--- config.mk ---
export PLATFORM = asap7
export DESIGN_NAME = quan_frame_ctrl
export DESIGN_NICKNAME = d
export VERILOG_FILES = /design/src/rtl/quan_frame_ctrl.sv
export SDC_FILE = /design/constraint.sdc
export NUM_CORES = 1
export LEC_CHECK = 0
export BUFFER_PORTS_ARGS = -buffer_cell BUFx2_ASAP7_75t_R
export CAP_MARGIN = 15
export CORE_UTILIZATION = 30
export CORNER = BC
export CTS_CLUSTER_DIAMETER = 8
export DETAILED_ROUTE_END_ITERATION = 12
export MAX_ROUTING_LAYER = M5
export PLACE_DENSITY = 0.53
export SLEW_MARGIN = 10
export SYNTH_ARGS = -nofsm -noshare
export SYNTH_HDL_FRONTEND = slang
export SYNTH_SLANG_ARGS = --single-unit
--- constraint.sdc ---
# times in ps, capacitances in fF
create_clock -name clk_in -period 400 [get_ports clk_in]
set_clock_uncertainty 15 [all_clocks]
set_input_delay 80 -clock clk_in [delete_from_list [all_inputs] [get_ports clk_in]]
set_output_delay 80 -clock clk_in [all_outputs]
set_load 0.5 [all_outputs]
--- src/rtl/quan_frame_ctrl.sv ---
// ============================================================================
// Module      : quan_frame_ctrl
// Description : Frame sequencer that reads N_SAMPLES offset-binary PCM words,
//               quantizes each to a saturated 4-bit signed value and writes it
//               out. Define QUAN_ROUND_EN for round-to-nearest quantization.
// Revision    : 1.0 - initial release
// ============================================================================
`default_nettype none

module quan_frame_ctrl #(
    parameter int N_SAMPLES = 256,
    parameter int QSHIFT    = 11
) (
    input  logic        clk_in,
    input  logic        rst,
    input  logic        start,
    output logic        busy,
    output logic        intr,
    output logic        rd_en,
    output logic [8:0]  addr_src,
    input  logic [15:0] src_data,
    output logic        wr_en,
    output logic [8:0]  addr_dst,
    output logic [3:0]  quan_data,
    output logic [8:0]  sat_cnt
);

    localparam logic [8:0] C_LAST = 9'(N_SAMPLES - 1);

    typedef enum logic [1:0] {
        IDLE  = 2'd0,
        READ  = 2'd1,
        DRAIN = 2'd2,
        DONE  = 2'd3
    } state_t;

    state_t r_state;
    state_t w_next;

    logic               w_start_frame;
    logic               r_p1_valid;
    logic [8:0]         r_p1_addr;
    logic signed [16:0] w_ext;
    logic signed [16:0] w_sum;
    logic signed [16:0] w_q;
    logic [3:0]         w_qsat;
    logic               w_clip;

    assign w_start_frame = (r_state == IDLE) && start;

    always_ff @(posedge clk_in or posedge rst) begin
        if (rst) begin
            r_state <= IDLE;
        end else begin
            r_state <= w_next;
        end
    end

    always_comb begin
        w_next = r_state;
        busy   = 1'b0;
        rd_en  = 1'b0;
        intr   = 1'b0;
        case (r_state)
            IDLE: begin
                if (start) w_next = READ;
            end
            READ: begin
                busy  = 1'b1;
                rd_en = 1'b1;
                if (addr_src == C_LAST) w_next = DRAIN;
            end
            DRAIN: begin
                busy = 1'b1;
                if (wr_en && (addr_dst == C_LAST)) w_next = DONE;
            end
            DONE: begin
                busy   = 1'b1;
                intr   = 1'b1;
                w_next = IDLE;
            end
            default: w_next = IDLE;
        endcase
    end

    // Source address parks on the last sample between frames.
    always_ff @(posedge clk_in or posedge rst) begin
        if (rst) begin
            addr_src <= 9'd0;
        end else if (w_start_frame) begin
            addr_src <= 9'd0;
        end else if (rd_en && (addr_src != C_LAST)) begin
            addr_src <= addr_src + 9'd1;
        end
    end

    // Stage 1 lines up the read address with the returning memory data.
    always_ff @(posedge clk_in or posedge rst) begin
        if (rst) begin
            r_p1_valid <= 1'b0;
            r_p1_addr  <= 9'd0;
        end else begin
            r_p1_valid <= rd_en;
            if (rd_en) r_p1_addr <= addr_src;
        end
    end

    // Offset-binary to two's complement is a flip of the MSB.
    assign w_ext = {~src_data[15], ~src_data[15], src_data[14:0]};

`ifdef QUAN_ROUND_EN
    localparam logic signed [16:0] C_HALF = 17'sd1 <<< (QSHIFT - 1);
    assign w_sum = w_ext + C_HALF;
`else
    assign w_sum = w_ext;
`endif

    assign w_q = w_sum >>> QSHIFT;

    always_comb begin
        w_qsat = w_q[3:0];
        w_clip = 1'b0;
        if (w_q > 17'sd7) begin
            w_qsat = 4'h7;
            w_clip = 1'b1;
        end else if (w_q < -17'sd8) begin
            w_qsat = 4'h8;
            w_clip = 1'b1;
        end
    end

    always_ff @(posedge clk_in or posedge rst) begin
        if (rst) begin
            wr_en     <= 1'b0;
            addr_dst  <= 9'd0;
            quan_data <= 4'd0;
            sat_cnt   <= 9'd0;
        end else begin
            wr_en <= r_p1_valid;
            if (r_p1_valid) begin
                addr_dst  <= r_p1_addr;
                quan_data <= w_qsat;
            end
            if (w_start_frame) begin
                sat_cnt <= 9'd0;
            end else if (r_p1_valid && w_clip) begin
                sat_cnt <= sat_cnt + 9'd1;
            end
        end
    end

endmodule

`default_nettype wire

--- asap7_excerpts/config.mk ---
# From asap7/config.mk (excerpt)
# The design's config.mk overrides what is set with ?=.
export DONT_USE_CELLS          = *x1p*_ASAP7* *xp*_ASAP7*
export DONT_USE_CELLS          += SDF* ICG*
export IO_PLACER_H             ?= M4
export IO_PLACER_V             ?= M5
export MIN_ROUTING_LAYER       ?= M2
export MIN_CLK_ROUTING_LAYER   ?= M4
export MAX_ROUTING_LAYER       ?= M7
--- asap7_excerpts/tech.lef ---
# From asap7/lef/asap7_tech_1x_201209.lef (excerpt)
LAYER M1
  TYPE ROUTING ;
  DIRECTION VERTICAL ;
  PITCH 0.036 ;
  WIDTH 0.018 ;
END M1
LAYER M2
  TYPE ROUTING ;
  DIRECTION HORIZONTAL ;
  WIDTH 0.018 ;
  PITCH 0.045 0.036 ;
END M2
LAYER M3
  TYPE ROUTING ;
  DIRECTION VERTICAL ;
  PITCH 0.036 ;
  WIDTH 0.018 ;
END M3
LAYER M4
  TYPE ROUTING ;
  DIRECTION HORIZONTAL ;
  PITCH 0.048 ;
  WIDTH 0.024 ;
END M4
LAYER M5
  TYPE ROUTING ;
  DIRECTION VERTICAL ;
  PITCH 0.048 ;
  WIDTH 0.024 ;
END M5
LAYER M6
  TYPE ROUTING ;
  DIRECTION HORIZONTAL ;
  PITCH 0.064 ;
  WIDTH 0.032 ;
END M6
LAYER M7
  TYPE ROUTING ;
  DIRECTION VERTICAL ;
  PITCH 0.064 ;
  WIDTH 0.032 ;
  TYPE ROUTING ;
  DIRECTION VERTICAL ;
END M7
# From asap7/lef/asap7sc7p5t_28_R_1x_220121a.lef (excerpt)
SITE asap7sc7p5t
  CLASS CORE ;
  SIZE 0.054 BY 0.270 ;
END asap7sc7p5t
--- asap7_excerpts/setRC.tcl ---
# From asap7/setRC.tcl (excerpt)
# Resistance in kohm and capacitance in fF, per um of wire. Final timing uses extracted values instead.
set_layer_rc -layer M2 -resistance 4.62311E-02 -capacitance 1.84542E-01
set_layer_rc -layer M3 -resistance 3.63251E-02 -capacitance 1.53955E-01
set_layer_rc -layer M4 -resistance 2.03083E-02 -capacitance 1.89434E-01
set_layer_rc -layer M5 -resistance 1.93005E-02 -capacitance 1.71593E-01
set_layer_rc -layer M6 -resistance 1.18619E-02 -capacitance 1.76146E-01
set_layer_rc -layer M7 -resistance 1.25311E-02 -capacitance 1.47030E-01
set_wire_rc -signal -resistance 3.23151E-02 -capacitance 1.73323E-01
set_wire_rc -clock -resistance 5.13971E-02 -capacitance 1.44549E-01
--- asap7_excerpts/cells.lib ---
/* Parts of the Liberty data used for synthesis and timing (excerpt, values as in the source). It
   holds, for a selection of cell families, the type with the most instances after synthesis. Some
   cells of the worst setup path after synthesis are included. Delay tables are given for some arcs
   of that path, cut to the rows and columns near its slews and loads. Further tables are examples,
   with their first few index points only. All files have the units and conditions of the first.
   Everything else is left out. */
/* asap7/lib/NLDM/asap7sc7p5t_INVBUF_RVT_FF_nldm_220122.lib.gz */
library (asap7sc7p5t_INVBUF_RVT_FF_nldm_211120) {
  delay_model : table_lookup;
  capacitive_load_unit (1,ff);
  leakage_power_unit : "1pW";
  time_unit : "1ps";
  voltage_unit : "1V";
  nom_temperature : 0;
  nom_voltage : 0.77;
  operating_conditions (PVT_0P77V_0C) {
    process : 1;
    temperature : 0;
    voltage : 0.77;
  }
  lu_table_template (delay_template_7x7_x1) {
    variable_1 : input_net_transition;
    variable_2 : total_output_net_capacitance;
  }
  cell (BUFx2_ASAP7_75t_R) {
    area : 0.0729;
    pin (Y) {
      direction : output;
      function : "A";
      max_capacitance : 92.16;
      timing () {
        related_pin : "A";
        timing_sense : positive_unate;
        timing_type : combinational;
        cell_rise (delay_template_7x7_x1) {
          index_1 ("10, 20, 40");
          index_2 ("5.76, 11.52");
          values ( \
            "20.7855, 28.5441", \
            "23.4934, 31.2509", \
            "27.2907, 35.1222" \
          );
        }
        cell_fall (delay_template_7x7_x1) {
          index_1 ("5, 10, 20");
          index_2 ("5.76, 11.52");
          values ( \
            "19.421, 26.363", \
            "21.0313, 27.9712", \
            "24.1683, 31.066" \
          );
        }
      }
    }
    pin (A) {
      direction : input;
      capacitance : 0.577042;
    }
  }
  cell (INVx1_ASAP7_75t_R) {
    area : 0.04374;
    leakage_power () {
      value : 32.6162;
    }
    pin (Y) {
      direction : output;
      function : "!A";
      max_capacitance : 46.08;
      timing () {
        related_pin : "A";
        timing_sense : negative_unate;
        timing_type : combinational;
        cell_fall (delay_template_7x7_x1) {
          index_1 ("10, 20, 40, 80");
          index_2 ("2.88, 5.76, 11.52");
          values ( \
            "11.3697, 17.9746, 31.2557", \
            "14.3589, 21.2492, 34.4354", \
            "18.6943, 27.2499, 40.9069", \
            "24.021, 35.6269, 53.035" \
          );
        }
      }
    }
    pin (A) {
      direction : input;
      capacitance : 0.683716;
    }
  }
}
/* asap7/lib/NLDM/asap7sc7p5t_OA_RVT_FF_nldm_211120.lib.gz */
library (asap7sc7p5t_OA_RVT_FF_nldm_211120) {
  cell (OA21x2_ASAP7_75t_R) {
    area : 0.10206;
    leakage_power () {
      value : 118.393;
    }
    pin (Y) {
      direction : output;
      function : "(A1 * B) + (A2 * B)";
      max_capacitance : 92.16;
    }
    pin (A1) {
      direction : input;
      capacitance : 0.618357;
    }
    pin (A2) {
      direction : input;
      capacitance : 0.64849;
    }
    pin (B) {
      direction : input;
      capacitance : 0.636321;
    }
  }
}
/* asap7/lib/NLDM/asap7sc7p5t_SIMPLE_RVT_FF_nldm_211120.lib.gz */
library (asap7sc7p5t_SIMPLE_RVT_FF_nldm_250407) {
  lu_table_template (delay_template_7x7) {
    variable_1 : input_net_transition;
    variable_2 : total_output_net_capacitance;
  }
  cell (NAND2x1_ASAP7_75t_R) {
    area : 0.08748;
    pin (Y) {
      direction : output;
      function : "(!A) + (!B)";
      max_capacitance : 46.08;
      timing () {
        related_pin : "A";
        timing_sense : negative_unate;
        timing_type : combinational;
        cell_rise (delay_template_7x7) {
          index_1 ("20, 40");
          index_2 ("0.72, 1.44");
          values ( \
            "12.2943, 14.6909", \
            "16.4925, 19.5726" \
          );
        }
      }
    }
    pin (A) {
      direction : input;
      capacitance : 1.07898;
    }
    pin (B) {
      direction : input;
      capacitance : 1.08055;
    }
  }
  cell (OR3x1_ASAP7_75t_R) {
    area : 0.08748;
    cell_leakage_power : 72.8067;
    leakage_power () {
      value : 72.8067;
    }
    pin (Y) {
      direction : output;
      function : "(A) + (B) + (C)";
      max_capacitance : 46.08;
    }
    pin (A) {
      direction : input;
      capacitance : 0.653695;
    }
    pin (B) {
      direction : input;
      capacitance : 0.613187;
    }
    pin (C) {
      direction : input;
      capacitance : 0.646268;
    }
  }
}
/* asap7/lib/NLDM/asap7sc7p5t_SEQ_RVT_FF_nldm_220123.lib */
library (asap7sc7p5t_SEQ_RVT_FF_nldm_220123) {
  lu_table_template (delay_template_7x7) {
    variable_1 : input_net_transition;
    variable_2 : total_output_net_capacitance;
  }
  power_lut_template (passive_power_template_7x1) {
    variable_1 : input_transition_time;
  }
  cell (DFFASRHQNx1_ASAP7_75t_R) {
    area : 0.37908;
    leakage_power () {
      value : 190.671;
    }
    pin (QN) {
      direction : output;
      function : "IQN";
      max_capacitance : 46.08;
      timing () {
        related_pin : "CLK";
        timing_sense : non_unate;
        timing_type : rising_edge;
        cell_rise (delay_template_7x7) {
          index_1 ("5, 10, 20");
          index_2 ("0.72, 1.44");
          values ( \
            "36.9439, 40.4758", \
            "38.459, 42.001", \
            "41.1668, 44.7092" \
          );
        }
      }
    }
    pin (CLK) {
      direction : input;
      capacitance : 0.503152;
      internal_power () {
        when : "(!D * !RESETN * !SETN * !QN)";
        rise_power (passive_power_template_7x1) {
          index_1 ("5, 10, 20");
          values ( \
            "0.3345, 0.32966, 0.324972" \
          );
        }
      }
    }
    pin (D) {
      direction : input;
      capacitance : 0.623429;
    }
    pin (RESETN) {
      direction : input;
      capacitance : 0.802909;
    }
    pin (SETN) {
      direction : input;
      capacitance : 1.16446;
    }
    ff (IQN,IQNN) {
      clear : "!SETN";
      clocked_on : "CLK";
      next_state : "!D";
      preset : "!RESETN";
    }
  }
}
# Yosys cells after proc, flatten, opt, wreduce, memory -nomap -nowiden
# Cells that the tools add are included.
[op_classes]
bitwise_logic = 1
reduce_logical = 9
n_mux = 15
eq_ne = 9
order_cmp = 2
addsub = 2
[op_table]
columns = ["cell", "n"]
rows = [
  ["2-to-1 mux 9 bit", 4],
  ["adder 9 x 1 -> 9 bit (second input constant)", 2],
  ["== test 9 x 8 -> 1 bit (second input constant)", 2],
  ["!= test 9 x 8 -> 1 bit (second input constant)", 1],
  ["2-to-1 mux 4 bit", 2],
  ["one-hot mux 2 bit (4 select lines)", 1],
  ["2-to-1 mux 2 bit", 3],
  ["!= test 2 bit (second input constant)", 3],
  ["greater-than comparator 5 x 4 -> 1 bit (second input constant)", 1],
  ["less-than comparator 5 x 4 -> 1 bit (second input constant)", 1],
  ["2-to-1 mux 1 bit", 5],
  ["== test 2 bit (second input constant)", 2],
  ["logical AND 1 bit", 4],
  ["nonzero test 2 bit", 2],
  ["AND reduction 3 bit", 1],
  ["OR reduction 3 bit", 1],
  ["== test 2 x 1 -> 1 bit (second input constant)", 1],
  ["zero test 2 bit", 1],
  ["NOT 1 bit", 1],
]
[totals]
reg_bits = 44
word_cells = 46
in_bits = 19
out_inout_bits = 35

# Depth between registers and ports, before layout
[depth]
word_depth = 7
depth_mapped = 6
mapped_depth_nobuf = 5

# Worst setup path after synthesis
# No wires, ideal clock.
[synth_path]
kind = "reg-to-output"
start = "register r_state[0]"
end = "output port rd_en"
n_path_buf = 2
path_stages_with_launch = 6
t_arrival_ps = 127.7
slack_ps = 177.3
required_time_ps = 305.0
cell_sequence = "DFFASRHQNx1 > BUFx2 > INVx1 > NAND2x1 > INVx1 > BUFx2"
[synth_between]
elab_chain_cells = 2
[synth_rtl]
columns = ["item", "line_no", "rtl"]
rows = [
  ["start: declaration", "37", "state_t r_state;"],
  ["start signal: assignment", "55", "r_state <= w_next;"],
  ["== test 2 x 1 -> 1 bit", "64", "case (r_state)"],
  ["2-to-1 mux 1 bit", "64", ""],
  ["end: declaration", "19", "output logic rd_en,"],
]
# No other way between the ends.

# Final worst setup path
# Ends and elaborated chain as after synthesis.

# Use of the excerpt's cells after synthesis
[synth_cell_usage]
columns = ["cell", "n", "area_um2"]
rows = [
  ["INVx1", 49, 2.143],
  ["DFFASRHQNx1", 44, 16.680],
  ["OA21x2", 24, 2.449],
  ["OR3x1", 17, 1.487],
  ["NAND2x1", 16, 1.400],
  ["BUFx2", 10, 0.729],
  ["types not in the excerpt (19)", 70, 7.377],
  ["total", 230, 32.266],
]

# Cell delays on the worst setup path before layout
# No wires, ideal clock.
[synth_path_start]
kind = "reg-to-output"
launch_clock_arrival_ps = 0.0
[synth_arcs]
columns = ["cell", "arc", "edges", "in_slew_ps", "fanout", "load_cap_fF", "arc_delay_ps"]
rows = [
  ["DFFASRHQNx1", "CLK to QN", "rise to rise", 0.0, 1, 0.58, 34.7],
  ["BUFx2", "A to Y", "rise to rise", 12.5, 10, 6.51, 22.5],
  ["INVx1", "A to Y", "rise to fall", 22.2, 5, 3.42, 16.2],
  ["NAND2x1", "A to Y", "fall to rise", 21.1, 2, 1.25, 14.3],
  ["INVx1", "A to Y", "rise to fall", 15.8, 5, 3.45, 14.4],
  ["BUFx2", "A to Y", "fall to fall", 19.9, 11, 6.96, 25.6],
]
[synth_path_end]
t_arrival_ps = 127.7
required_time_ps = 305.0
slack_ps = 177.3

==> summary.txt <==
Status - completed
Via density per instance - 5.70
Post_cts resized - 0
Buffers added on ports - 42
Final Hold Viols - 0
Area grow syn2layout - 22.5%
# diodes - 0
Count leader, synth - INVx1
H-tree levels - 2
CTS sink count - 44
DR DRC count - 0
Static Leak - 0.0178 uW
R2R Path End - addr_src[3]$_DFFE_PP0P_
Slew @ Worst Pin - 115 ps
Largest net degree at the start of global routing - 45
Crit path DAT - 217 ps
WP data required - 305 ps
Synth warn - 1
Synth Cell Area - 32.3 um2
CP Launch Point - r_state[0]$_DFFE_PP0P_
Flops & latches, synth - 44
Crit-path most repeated cell - INVx1
Pre-CTS setup slack - 139 ps
Post-Syn Area per Cell - 0.140 um2
DR iter-0 viols - 53
Switch share - 37.7%
Top cell type's share of synthesized area - 51.7%
Asr flop ratio synth - 100%
Final min period - 312 ps
Top cells by area, synth - DFFASRHQNx1 (52%), OA21x2 (7.6%), INVx1 (6.6%)
Die Area - 153 um2
Initial core utilization - 30.5%
Worst R2R Start - addr_src[2]$_DFFE_PP0P_
Seq/Total Area, Yosys - 51.7%
Multi-input gate area in the final layout - 12.5 um2
P_int - 449 uW
Clock network power share - 12.2%
Ports - 54
Final Cell Area - 39.5 um2
Final setup violation count - 0
Post-route antenna net violation count - 0
Critical path startpoint category - flop
RSZ-0062 raised after global routing - false
Switching Power - 271 uW
Post-synth top area cell - DFFASRHQNx1
Synth cell count leaders - INVx1 (49), DFFASRHQNx1 (44), OA21x2 (24)
Clock slew at reported path FFs - 30 ps
Share of cells above drive strength 1 - 30.8%
Hold buffers post-CTS - 0
Cells along the critical path - BUFx3 -> INVx1 -> NAND2x1 -> INVx1 -> BUFx2
Nets - 333
Setup Buffers After CTS - 0
Root Driver - BUFx2
Worst Setup Slack, final - 88.5 ps
HPWL Detailed - 458 um
Fillcell total - 563
Die width - 12.4 um
GRT Overall Usage - 6.70%
Final Max Tran Viols - 0
Tcrit/Tclk final - 77.9%
Worst-path fanout max - 19
CP peak stage delay - 44 ps
TritonCTS clock tree - built
Flop pwr share - 41.9%
GRT overflow - 0
Ys flop type - DFFASRHQNx1
Max-cap viol count - 0
CTS Buf Count - 5
Detailed Route WL - 610 um
Mapped Cells - 230
Worst setup path end - rd_en
Vias in the first global route - 2159
Vias - 2229
Max clock buf depth - 2
Final Wtd Congestion - 0.538
Hold/Removal Path Class - flop to flop
TritonRoute pass-1 iters - 2
Core footprint - 106 um2
R2R Setup Slk - 158 ps
DP Area - 38.8 um2
WS Path Type - flop to output pin
Insertion delay to the later sink of the worst-skew pair - 40 ps
Logic pwr share - 45.9%
Routed len/inst - 1.56 um
First-pass GRT wire length - 1020 um
Synth unique cells - 25
Max-Slew Margin vs Limit - 64.2%
R2R cell count - 4
Pwr dens - 18200 nW/um2
Fmax achieved - 3210 MHz
Chip height - 12.4 um
Register Area - 16.7 um2
Hold_sp - addr_src[6]$_DFFE_PP0P_
Slowest-stage cell, CP - DFFASRHQNx1
Worst vdd ir - 4.38 mV
Critical Path End Type - output pin
Core Rows - 38
Setup TNS - 0 ps
==> cells by family (layout without fill, tap and decap cells) <==
kind of cell	Yosys count	after routing	share of synthesized area, %
AOI/OAI and AO/OA	47	47	15.4
and+or+nand+nor	73	73	20.9
DFF	44	44	51.7
buffers and inverters	60	102	9.35
xor gates and xnor gates	5	5	2.49
other	1	44	0.136
==> sequential cells by signal (all words and copies together) (netlist names) <==
signal / flops
addr_dst: 9
wr_en: 1
quan_data: 4
sat_cnt: 9
r_p1_valid: 1
r_state: 2
r_p1_addr: 9
addr_src: 9
==> how the worst min path moves through the flow <==
| stage | slack, ps | depth (start not counted) | end |
|---|---|---|---|
| after CTS | 30 | 1 | addr_src[6]$_DFFE_PP0P_ |
| after detailed placement | 29 | 1 | addr_src[6]$_DFFE_PP0P_ |
| final | 30 | 1 | addr_src[6]$_DFFE_PP0P_ |
| after global placement | 29 | 1 | addr_src[6]$_DFFE_PP0P_ |
| after floorplan | 27 | 1 | addr_src[6]$_DFFE_PP0P_ |
| after global routing | 32 | 1 | addr_src[6]$_DFFE_PP0P_ |
==> area by class of cell <==
type	count	share of cell area (%)
Tap cell	76	5.61
Clock inverter	1	0.221
Sequential cell	44	42.2
Clock buffer	7	1.55
Inverter	49	5.42
Tie cell	44	4.87
Timing Repair Buffer	45	8.41
Multi-Input combinational cell	125	31.7
==> routing by layer <==
metal | vias to the layer above | wire, um | GRT usage, % | share of wire (%)
M3 | 87 | 273 | 9.73 | 45
M5 | 0 | 26 | 1.71 | 4.3
M2 | 1248 | 265 | 12.1 | 43
M4 | 25 | 44 | 1.71 | 7.2
M7 | - | 0 | - | 0
M6 | 0 | 0 | - | 0
M1 | 869 | - | - | -
==> placed cells by master (no fill, tap or decap), drive strengths merged <==
| master | instances |
|---|---|
| AND2 | 5 |
| AND3 | 12 |
| AND5 | 1 |
| AO21 | 9 |
| AOI21 | 3 |
| AOI211 | 1 |
| BUF | 52 |
| DFFASRHQN | 44 |
| INV | 50 |
| NAND2 | 16 |
| NOR2 | 5 |
| NOR3 | 1 |
| OA21 | 24 |
| OA211 | 5 |
| OAI21 | 4 |
| OAI22 | 1 |
| OR2 | 4 |
| OR3 | 17 |
| OR4 | 6 |
| OR5 | 6 |
| TIEHI | 44 |
| XNOR2 | 4 |
| XOR2 | 1 |
==> per-stage QoR <==
| step | std cells | hold slack, ps | util (%) | total power (uW) |
|---|---|---|---|---|
| floorplan | 273 | 27.3 | - | 567 |
| global placement | 383 | 29.2 | 36.7 | 638 |
| detailed placement | 383 | 29.4 | 36.7 | 642 |
| CTS | 391 | 30.0 | 37.3 | 727 |
| global route | 391 | 31.6 | 37.3 | 754 |
| finish | 391 | 29.9 | 37.3 | 720 |
==> critical path: cells and delay by family, from the launching register on <==
kind | cells | cell delay [ps]
flops | 1 | 44
simple gates | 1 | 18
buf+inv | 4 | 109
==> power by group through the flow <==
stage / combinational, uW / sequential, uW / clock [uW]
after detailed placement: 334 / 308 / 0
after floorplan: 282 / 286 / 0
after global placement: 332 / 307 / 0
after CTS: 335 / 302 / 90.2
final: 331 / 302 / 87.7
after global routing: 352 / 307 / 94.6
Power figures use the tool's default switching activity.
